### src/rtl/uproc_pkg.sv
// Shared definitions for the uProcessor: instruction field widths, opcode
// encodings, the NOP instruction word and the program-memory state type.
package uproc_pkg;

  localparam int OPC_W_DEF = 5;
  localparam int OPD_W_DEF = 8;
  localparam int INS_W_DEF = OPC_W_DEF + OPD_W_DEF;

  localparam logic [OPC_W_DEF-1:0] OPCODE_NOP    = 5'h00;
  localparam logic [OPC_W_DEF-1:0] OPCODE_LD_IMD = 5'h01;
  localparam logic [OPC_W_DEF-1:0] OPCODE_LD_MEM = 5'h02;
  localparam logic [OPC_W_DEF-1:0] OPCODE_ST_MEM = 5'h03;
  localparam logic [OPC_W_DEF-1:0] OPCODE_ADD_R  = 5'h04;
  localparam logic [OPC_W_DEF-1:0] OPCODE_SUB_R  = 5'h05;
  localparam logic [OPC_W_DEF-1:0] OPCODE_AND_R  = 5'h06;
  localparam logic [OPC_W_DEF-1:0] OPCODE_OR_R   = 5'h07;
  localparam logic [OPC_W_DEF-1:0] OPCODE_XOR_R  = 5'h08;
  localparam logic [OPC_W_DEF-1:0] OPCODE_JMP    = 5'h09;
  localparam logic [OPC_W_DEF-1:0] OPCODE_JZ     = 5'h0A;
  localparam logic [OPC_W_DEF-1:0] OPCODE_HALT   = 5'h1F;

  localparam logic [OPD_W_DEF-1:0] REG_R0 = 8'd0;
  localparam logic [OPD_W_DEF-1:0] REG_R1 = 8'd1;
  localparam logic [OPD_W_DEF-1:0] REG_R2 = 8'd2;
  localparam logic [OPD_W_DEF-1:0] REG_R3 = 8'd3;

  // Opcode occupies the upper bits, operand the lower bits.
  localparam logic [INS_W_DEF-1:0] NOP_WORD = {OPCODE_NOP, {OPD_W_DEF{1'b0}}};

  typedef enum logic [1:0] {
    CLEAR = 2'd0,
    RUN   = 2'd1,
    LOAD  = 2'd2
  } pm_state_t;

  // Builds an instruction word at the default field widths.
  function automatic logic [INS_W_DEF-1:0] pack_ins(
    input logic [OPC_W_DEF-1:0] opc,
    input logic [OPD_W_DEF-1:0] opd
  );
    return {opc, opd};
  endfunction

endpackage

### src/rtl/prog_mem_array.sv
// Program storage: DEPTH x INS_W words with one synchronous write port and one
// synchronous read port whose output register holds until the next read.
module prog_mem_array #(
  parameter int ADDR_W = 6,
  parameter int INS_W  = 13,
  parameter logic [INS_W-1:0] RST_WORD = '0
) (
  input  logic              i_clk,
  input  logic              i_rst,
  input  logic              i_we,
  input  logic [ADDR_W-1:0] i_waddr,
  input  logic [INS_W-1:0]  i_wdata,
  input  logic              i_re,
  input  logic [ADDR_W-1:0] i_raddr,
  output logic [INS_W-1:0]  o_rdata
);

  localparam int DEPTH = 2 ** ADDR_W;

  logic [INS_W-1:0] r_mem [DEPTH];
  logic [INS_W-1:0] r_rdata;

  // Storage has no reset; the controller sweeps NOPs through it after reset.
  always_ff @(posedge i_clk) begin
    if (i_we) begin
      r_mem[i_waddr] <= i_wdata;
    end
  end

  // Read register only updates on a read, so the fetched word is held.
  always_ff @(posedge i_clk) begin
    if (i_rst) begin
      r_rdata <= RST_WORD;
    end else if (i_re) begin
      r_rdata <= r_mem[i_raddr];
    end
  end

  assign o_rdata = r_rdata;

endmodule

### src/rtl/prog_mem_rw.sv
// Writable program memory for the fetch stage. After reset the array is swept
// to NOP, then the core fetches from it; a streaming loader can rewrite it
// starting at address 0 while fetching is paused.
module prog_mem_rw
  import uproc_pkg::*;
#(
  parameter int ADDR_W = 6,
  parameter int OPC_W  = OPC_W_DEF,
  parameter int OPD_W  = OPD_W_DEF
) (
  input  logic                   i_clk,
  input  logic                   i_rst,
  input  logic                   i_fetch_en,
  input  logic [ADDR_W-1:0]      i_fetch_addr,
  output logic                   o_fetch_ready,
  output logic [OPC_W+OPD_W-1:0] o_ins_out,
  output logic                   o_ins_valid,
  input  logic                   i_load_start,
  input  logic                   i_load_valid,
  input  logic [OPC_W+OPD_W-1:0] i_load_data,
  input  logic                   i_load_last,
  output logic                   o_load_ready,
  output logic                   o_load_done,
  output logic                   o_load_err,
  output logic                   o_busy
);

  localparam int INS_W = OPC_W + OPD_W;
  localparam logic [ADDR_W-1:0] LAST_ADDR = {ADDR_W{1'b1}};
  localparam logic [INS_W-1:0]  NOP_INS   = {OPC_W'(OPCODE_NOP), {OPD_W{1'b0}}};

  pm_state_t         r_state;
  pm_state_t         w_state_next;
  logic [ADDR_W-1:0] r_wptr;
  logic [ADDR_W-1:0] w_wptr_next;

  logic              w_we;
  logic [INS_W-1:0]  w_wdata;
  logic              w_fetch_acc;
  logic              w_load_acc;
  logic              w_load_fin;
  logic              w_load_ovf;
  logic [INS_W-1:0]  w_rdata;

  logic              r_fetch_ready;
  logic              r_load_ready;
  logic              r_busy;
  logic              r_ins_valid;
  logic              r_load_done;
  logic              r_load_err;

  // The ready flags mirror the current state, so they double as handshake
  // qualifiers without re-decoding the state here.
  assign w_fetch_acc = i_fetch_en && r_fetch_ready;
  assign w_load_acc  = i_load_valid && r_load_ready;

  // Next-state, write-pointer and write-port control.
  always_comb begin
    w_state_next = r_state;
    w_wptr_next  = r_wptr;
    w_we         = 1'b0;
    w_wdata      = NOP_INS;
    w_load_fin   = 1'b0;
    w_load_ovf   = 1'b0;
    case (r_state)
      CLEAR: begin
        w_we        = 1'b1;
        w_wdata     = NOP_INS;
        w_wptr_next = r_wptr + 1'b1;
        if (r_wptr == LAST_ADDR) begin
          w_state_next = RUN;
        end
      end
      RUN: begin
        if (i_load_start) begin
          w_state_next = LOAD;
          w_wptr_next  = '0;
        end
      end
      LOAD: begin
        if (w_load_acc) begin
          w_we        = 1'b1;
          w_wdata     = i_load_data;
          w_wptr_next = r_wptr + 1'b1;
          if (i_load_last) begin
            w_state_next = RUN;
            w_load_fin   = 1'b1;
          end else if (r_wptr == LAST_ADDR) begin
            w_state_next = RUN;
            w_load_ovf   = 1'b1;
          end
        end
      end
      default: begin
        w_state_next = CLEAR;
        w_wptr_next  = '0;
      end
    endcase
  end

  // State and write pointer; reset restarts the NOP sweep from address 0.
  always_ff @(posedge i_clk) begin
    if (i_rst) begin
      r_state <= CLEAR;
      r_wptr  <= '0;
    end else begin
      r_state <= w_state_next;
      r_wptr  <= w_wptr_next;
    end
  end

  // Registered status flags and one-cycle pulses, decoded from the next state
  // so they line up with the state register.
  always_ff @(posedge i_clk) begin
    if (i_rst) begin
      r_fetch_ready <= 1'b0;
      r_load_ready  <= 1'b0;
      r_busy        <= 1'b1;
      r_ins_valid   <= 1'b0;
      r_load_done   <= 1'b0;
      r_load_err    <= 1'b0;
    end else begin
      r_fetch_ready <= (w_state_next == RUN);
      r_load_ready  <= (w_state_next == LOAD);
      r_busy        <= (w_state_next == CLEAR) || (w_state_next == LOAD);
      r_ins_valid   <= w_fetch_acc;
      r_load_done   <= w_load_fin;
      r_load_err    <= w_load_ovf;
    end
  end

  prog_mem_array #(
    .ADDR_W   (ADDR_W),
    .INS_W    (INS_W),
    .RST_WORD (NOP_INS)
  ) u_array (
    .i_clk   (i_clk),
    .i_rst   (i_rst),
    .i_we    (w_we),
    .i_waddr (r_wptr),
    .i_wdata (w_wdata),
    .i_re    (w_fetch_acc),
    .i_raddr (i_fetch_addr),
    .o_rdata (w_rdata)
  );

  assign o_ins_out     = w_rdata;
  assign o_fetch_ready = r_fetch_ready;
  assign o_ins_valid   = r_ins_valid;
  assign o_load_ready  = r_load_ready;
  assign o_load_done   = r_load_done;
  assign o_load_err    = r_load_err;
  assign o_busy        = r_busy;

endmodule

### config.mk
export PLATFORM = ihp-sg13g2
export DESIGN_NAME = prog_mem_rw
export DESIGN_NICKNAME = d
export VERILOG_FILES = /design/src/rtl/uproc_pkg.sv /design/src/rtl/prog_mem_array.sv /design/src/rtl/prog_mem_rw.sv
export SDC_FILE = /design/constraint.sdc
export NUM_CORES = 1
export LEC_CHECK = 0
export BUFFER_PORTS_ARGS = -buffer_cell sg13g2_buf_2
export CAP_MARGIN = 20
export CORE_UTILIZATION = 40
export DETAILED_ROUTE_END_ITERATION = 16
export GPL_TIMING_DRIVEN = 0
export HOLD_SLACK_MARGIN = 0.05
export PLACE_DENSITY = 0.58
export SLEW_MARGIN = 20
export SYNTH_ARGS = -nofsm -noshare
export SYNTH_HDL_FRONTEND = slang
export SYNTH_HIERARCHICAL = 1
export SYNTH_SLANG_ARGS = --single-unit
### constraint.sdc
create_clock -name i_clk -period 1.6 [get_ports i_clk]
set_input_delay 0.24 -clock i_clk [delete_from_list [all_inputs] [get_ports i_clk]]
set_output_delay 0.24 -clock i_clk [all_outputs]
set_load 0.01 [all_outputs]
==> results of run 1 <==
cell usage after synthesis, drive strengths merged, types with 19 or more instances:
cell,number,area [µm²]
nand4,19,207
nand3,49,445
dfrbpq,857,42000
nand2,45,330
mux2,996,18100
buf,291,5170
and2,25,229
a21oi,21,245
nor2,171,1430
nor4,52,631
a22oi,19,206
mux4,137,5220
nand2b,38,361
o21ai,44,399
final timing paths:
kind | startpoint | to | slack [ns] | cells past startpoint
setup / recovery | i_fetch_addr[5] | u_array/o_rdata[2] | -0.10 | 9
hold / removal | i_load_valid | o_load_err | 0.17 | 4
hold reg to reg | u_array/o_rdata[7] | u_array/o_rdata[7] | 0.31 | 2
setup reg to reg | r_state[0] | u_array/r_mem[6][11] | 0.07 | 11
cells by family after synthesis:
| family | after synthesis | synth area share (%) |
|---|---|---|
| mux | 1133 | 30.8 |
| flops | 857 | 55.4 |
| simple gates | 447 | 5.52 |
| buf+inv | 303 | 6.95 |
| compound gates | 95 | 1.32 |
| other cells | 2 | 0.0192 |
per-layer routing:
metal / GRT usage, % / vias to the layer above / share of wire [%]
Metal1: - / 13000 / -
Metal2: 26.7 / 12600 / 49
Metal3: 21.3 / 519 / 49
Metal4: 0.146 / 24 / 2.1
Metal5: 0.254 / - / 0.62
power by group through the flow:
stage,registers [mW],logic [mW],clock network (mW)
floorplan,29.3,1.32,0
global placement,29.3,1.78,0
detailed placement,29.3,1.94,0
CTS,29.0,1.99,18.4
global route,29.0,2.17,19.1
finish,29.0,2.06,18.4
sequential cells by signal (all words and copies together), names as in the netlist:
register and cells:
u_array/o_rdata 13, o_busy 1, r_state 2, o_ins_valid 1, r_wptr 6, o_load_done 1, u_array/r_mem 832, o_load_err 1
metrics by stage:
step / TNS [ns] / setup slack [ns] / power (mW) / hold slack (ns)
finish: -0.272 / -0.105 / 49.5 / 0.174
global route: -0.921 / -0.0521 / 50.3 / 0.0746
CTS: 0 / 0.00189 / 49.4 / 0.0527
detailed placement: -582.46 / -1.77 / 31.2 / 0.298
global placement: -175.02 / -0.572 / 31.0 / 0.288
floorplan: 0 / 0.193 / 30.6 / 0.293
critical path: cells and delay by family:
kind	cells	cell delay [ns]
AO/OA/AOI/OAI	1	0.09
AND/OR/NAND/NOR	3	0.65
buffers and inverters	5	0.95
repair_timing:
action,CTS,global route
setup buffers,60,56
endpoints found under the hold margin,5,0
resized for setup,421,124
hold buffers,5,0
pin swaps,54,33
setup endpoints to repair,833,534
cell type report:
| class | count | area [µm²] |
|---|---|---|
| Multi-Input combinational cell | 1675 | 28800 |
| Tie cell | 857 | 6220 |
| Buffer | 279 | 5280 |
| Sequential cell | 857 | 42000 |
| Clock buffer | 130 | 5900 |
| Inverter | 11 | 72.6 |
| Clock inverter | 1 | 5.44 |
| Fill cell | 9909 | 93600 |
| Antenna cell | 1 | 5.44 |
| Timing Repair Buffer | 399 | 5350 |
==> results.rst, run 1 <==
.. list-table::
   :header-rows: 1

   * - Metric
     - Value
   * - Metal4 WL post-DR
     - 4330 µm
   * - Setup-violating endpoint count in the final report
     - 5
   * - Mean routed wirelength per cell
     - 49.5 µm
   * - Starting density of the core
     - 40.5%
   * - Worst-Margin Slew
     - 0.557 ns
   * - Metal3 WL post-DR
     - 101000 µm
   * - Gp weighted congestion
     - 0.502
   * - Leading cell types in the layout, fill and taps excluded
     - sg13g2_mux2_1 (996), sg13g2_tiehi (857), sg13g2_dfrbpq_1 (854)
   * - Switch share
     - 15.6%
   * - Arrival time at the worst endpoint
     - 1.94 ns
   * - Largest net degree at the start of global routing
     - 17
   * - Vias in the first global route
     - 27400
   * - Warnings, synthesis
     - 4
   * - Leading register cell type out of synthesis
     - sg13g2_dfrbpq_1
   * - Area of the core
     - 0.187 mm²
   * - Post-Synthesis Mean Instance Area
     - 26.7 µm²
   * - Detailed-route via count
     - 26100
   * - Endpoint kind of the worst setup timing path
     - flop
   * - HPWL after detailed placement
     - 167000 µm
   * - Tapcells
     - 0
   * - Chip Height
     - 470 µm
   * - Int Power
     - 41.8 mW
   * - Cells along the critical path
     - buf_8 -> buf_2 -> buf_1 -> buf_4 -> buf_1 -> nand2_1 -> nor4_1 -> nor4_2 -> a21oi_1
   * - Net switching power figure
     - 7.73 mW
   * - Crit path kind
     - in -> reg
   * - Count of pins on the block boundary
     - 44
   * - WL final
     - 208000 µm
   * - Insertion delay to the later sink of the worst-skew pair
     - 0.37 ns
   * - Post-route DRC
     - 0
   * - TritonCTS Buffers
     - 125
   * - Placed cells
     - 3972
   * - Crit-path slowest cell
     - sg13g2_nor4_1
   * - Number of violations reported at the end of detailed-routing iteration 0
     - 1615
   * - Worst-case clock skew
     - 0.0136 ns
   * - Row count
     - 114
   * - Leading cell type in the layout, fill and taps excluded
     - sg13g2_mux2_1
   * - Final core area utilization
     - 50.0%
   * - Failing checks
     - fanout limit, setup timing
   * - Total number of H-tree levels
     - 4
   * - Final Instance Count excl. Fillers
     - 4210
   * - Number of buffers inserted by port buffering
     - 37
   * - Post-route standard cell area excluding fillers
     - 0.0936 mm²
   * - Slowest stage delay, CP
     - 0.35 ns
   * - Cells after Synth
     - 2837
   * - Pins over their fanout limit
     - 1
   * - Metal2 Wirelength
     - 102000 µm
   * - First-pass GRT wire length
     - 276000 µm
   * - Share of cells above drive strength 1
     - 17.9%
   * - Synthesis-stage register bit count
     - 857
   * - Register area share after synthesis
     - 55.4%
   * - Run status
     - finished, violations left
   * - Die ar.
     - 0.221 mm²
   * - Clock tree from TritonCTS
     - done
   * - Max cap viols
     - 0
   * - Drt pass-1 iters
     - 5
   * - Antenna viol nets, final
     - 0
   * - Vias per cell
     - 6.21
   * - Maximum operating frequency
     - 587 MHz
   * - Number of max-slew violations in the final report
     - 0
   * - Worst slew margin relative to its limit
     - 77.8%
   * - Placed Instance Area
     - 0.0840 mm²
   * - Cell area after synthesis
     - 0.0757 mm²
   * - Maximum fanout count along the critical path
     - 8
   * - Hold Violations, Final
     - 0
   * - Crit path time final
     - 1.70 ns
   * - Reg clk slew, reported paths
     - 0.03 ns
   * - Cell seen most often among critical-path stages
     - sg13g2_buf_1
   * - Hold Crit Class
     - in -> reg
   * - Least setup slack across all paths after layout
     - -0.105 ns
   * - Antenna violations before repair
     - 1
   * - DIE WIDTH
     - 470 µm
   * - Portion of the clock cycle consumed by the worst path in the final layout
     - 107%
   * - Data required time of the worst path
     - 1.84 ns
   * - Relative contribution of the clock network to total power
     - 37.2%
   * - Maximum resistive drop on vdd
     - 11.7 mV
   * - Startpoint Class
     - primary input
   * - RSZ-0062 raised after global routing
     - yes
   * - Proportion of power drawn by flip-flops and latches
     - 58.6%
   * - Global-route congestion overflow total
     - 0
   * - Area growth syn-to-layout
     - 23.6%
   * - Maximum count of clock buffers along a single path
     - 3
   * - Proportion of power drawn by combinational gates
     - 4.2%
   * - Clock tree root buffer cell
     - sg13g2_buf_16
   * - GR Util All Layers
     - 12.0%
   * - NumNets Final
     - 4230
   * - Number of clock sinks
     - 857
   * - Leakage power figure
     - 6580 nW
   * - Cell area power density
     - 529 mW/mm²
   * - Count of cell types in the netlist
     - 42
(Power assumes the default switching activity.)
==> run 2, diff against run 1 <==
--- a/config.mk
+++ b/config.mk
@@ -12,6 +12,7 @@
 export GPL_TIMING_DRIVEN = 0
 export HOLD_SLACK_MARGIN = 0.05
 export PLACE_DENSITY = 0.58
+export RECOVER_POWER = 50
 export SLEW_MARGIN = 20
 export SYNTH_ARGS = -nofsm -noshare
 export SYNTH_HDL_FRONTEND = slang
==> run 2 against run 1 <==
Net effect: the flow still finishes with violations (fanout limit, setup timing); core utilization is essentially flat; fmax shrank 2.0%; clock-buffer cell count is the same; total power is essentially flat; register-to-register slack is essentially flat; via count shrank 0.25%; sequential power is essentially flat; final area is essentially flat; worst hold slack lost 0.0040 ns.
==> results.rst, run 2 (synthesis results as in run 1) <==
.. list-table::
   :header-rows: 1

   * - Metric
     - Value
   * - Gp weighted congestion
     - 0.502
   * - Startpoint Class
     - primary input
   * - Cell area power density
     - 529 mW/mm²
   * - Least setup slack across all paths after layout
     - -0.139 ns
   * - First-pass GRT wire length
     - 276000 µm
   * - Global-route congestion overflow total
     - 0
   * - Worst slew margin relative to its limit
     - 77.9%
   * - Insertion delay to the later sink of the worst-skew pair
     - 0.37 ns
   * - Final Instance Count excl. Fillers
     - 4210
   * - Number of clock sinks
     - 857
   * - HPWL after detailed placement
     - 167000 µm
   * - Tapcells
     - 0
   * - Antenna viol nets, final
     - 0
   * - Flip-flop count of the largest register, all copies and words added
     - 832
   * - Clock tree root buffer cell
     - sg13g2_buf_16
   * - Pins over their fanout limit
     - 2
   * - Largest net degree at the start of global routing
     - 17
   * - NumNets Final
     - 4230
   * - Final core area utilization
     - 50.0%
   * - TritonCTS Buffers
     - 125
   * - Layout filler cell count
     - 9917
   * - Arrival time at the worst endpoint
     - 1.97 ns
   * - Post-layout power
     - 49.5 mW
   * - Die ar.
     - 0.221 mm²
   * - Leading cell types in the layout, fill and taps excluded
     - sg13g2_mux2_1 (996), sg13g2_tiehi (857), sg13g2_dfrbpq_1 (854)
   * - Data required time of the worst path
     - 1.84 ns
   * - Maximum count of clock buffers along a single path
     - 3
   * - Failing checks
     - fanout limit, setup timing
   * - Post-route DRC
     - 0
   * - Portion of the clock cycle consumed by the worst path in the final layout
     - 109%
   * - Drt pass-1 iters
     - 5
   * - Leakage power figure
     - 6580 nW
   * - Clock tree from TritonCTS
     - done
   * - Crit path kind
     - in -> reg
   * - Count of pins on the block boundary
     - 44
   * - Reg clk slew, reported paths
     - 0.03 ns
   * - Starting density of the core
     - 40.5%
   * - Top layer reached by signal wires
     - Metal5
   * - Area growth syn-to-layout
     - 23.5%
   * - Crit path time final
     - 1.74 ns
   * - Maximum operating frequency
     - 575 MHz
   * - Max cap viols
     - 0
   * - Vias per cell
     - 6.19
   * - Worst-case clock skew
     - 0.0140 ns
   * - Number of buffers inserted by port buffering
     - 37
   * - Total number of H-tree levels
     - 4
   * - Maximum fanout count along the critical path
     - 8
   * - Setup-violating endpoint count in the final report
     - 4
   * - Number of max-slew violations in the final report
     - 0
   * - Hold Violations, Final
     - 0
   * - Run status
     - finished, violations left
   * - Register with the highest flop count
     - u_array/r_mem
   * - Vias in the first global route
     - 27400
   * - Share of cells above drive strength 1
     - 17.6%
   * - RSZ-0062 raised after global routing
     - yes
   * - Worst-Margin Slew
     - 0.554 ns
   * - Mean routed wirelength per cell
     - 49.5 µm
   * - Metal3 WL post-DR
     - 101000 µm
   * - Leading cell type in the layout, fill and taps excluded
     - sg13g2_mux2_1
   * - Hold Crit Class
     - in -> reg
   * - Antenna violations before repair
     - 1
   * - Detailed-route via count
     - 26100
   * - Row count
     - 114
   * - WL final
     - 208000 µm
   * - Endpoint kind of the worst setup timing path
     - flop
   * - Placed cells
     - 3972
   * - DIE WIDTH
     - 470 µm
   * - Chip Height
     - 470 µm
   * - Maximum resistive drop on vdd
     - 11.7 mV
   * - GR Util All Layers
     - 12.0%
   * - Metal2 Wirelength
     - 102000 µm
   * - Area of the core
     - 0.187 mm²
   * - Number of violations reported at the end of detailed-routing iteration 0
     - 1608
   * - Metal4 WL post-DR
     - 3950 µm
==> run 2: cell types whose count changed in the layout (fill, tap and decap cells not counted) <==
cell / change
sg13g2_buf_1: +15
sg13g2_buf_2: -14
sg13g2_buf_8: -1
==> run 2: cell type report <==
type,count,area (µm²),area share [%]
Inverter,11,72.6,0.0776
Timing Repair Buffer,399,5320,5.69
Sequential cell,857,42000,44.9
Antenna cell,1,5.44,0.00582
Clock inverter,1,5.44,0.00582
Clock buffer,130,5900,6.30
Multi-Input combinational cell,1675,28800,30.8
Buffer,279,5260,5.62
Tie cell,857,6220,6.65
==> run 2: routing by layer <==
layer | up-vias | global-route usage (%)
Metal5 | - | 0.254
Metal4 | 37 | 0.146
Metal3 | 468 | 21.3
Metal2 | 12600 | 26.7
Metal1 | 13000 | -
==> run 2: power by group <==
group | switching [mW] | internal (mW)
registers | 0.00460 | 29.0
logic | 1.11 | 0.958
clock network | 6.63 | 11.8
total | 7.74 | 41.8
==> run 2: final timing paths <==
kind	start	end	slack, ns	cells after the start
setup / recovery	i_fetch_addr[5]	u_array/o_rdata[2]	-0.14	9
hold / removal	i_load_valid	o_load_err	0.17	4
setup reg to reg	r_state[1]	u_array/r_mem[58][5]	0.07	9
hold reg to reg	u_array/o_rdata[7]	u_array/o_rdata[7]	0.31	2
==> run 2: what timing repair did <==
action | 4_1_cts | 5_1_grt
endpoints found under the hold margin | 5 | 0
pin swaps | 54 | 33
setup buffers | 60 | 56
gates resized for setup | 421 | 124
endpoints found under the setup margin | 833 | 534
hold buffers | 5 | 0
==> run 2: worst max-delay path, cell delays in order <==
cell,delay (ns)
sg13g2_buf_8,0.07
sg13g2_buf_2,0.14
sg13g2_buf_1,0.32
sg13g2_buf_4,0.22
sg13g2_buf_1,0.23
sg13g2_nand2_1,0.18
sg13g2_nor4_1,0.35
sg13g2_nor4_2,0.12
sg13g2_a21oi_1,0.09
==> run 2: stage by stage <==
stage | area (µm²) | worst slack (ns) | hold slack (ns) | TNS [ns]
4_1_cts | 92300 | 0.00189 | 0.0527 | 0
5_1_grt | 93600 | -0.0521 | 0.0746 | -0.918
3_5_place_dp | 84000 | -1.77 | 0.298 | -582.46
3_3_place_gp | 82300 | -0.572 | 0.288 | -175.02
2_1_floorplan | 81900 | 0.193 | 0.293 | 0
6_report | 93600 | -0.139 | 0.170 | -0.293
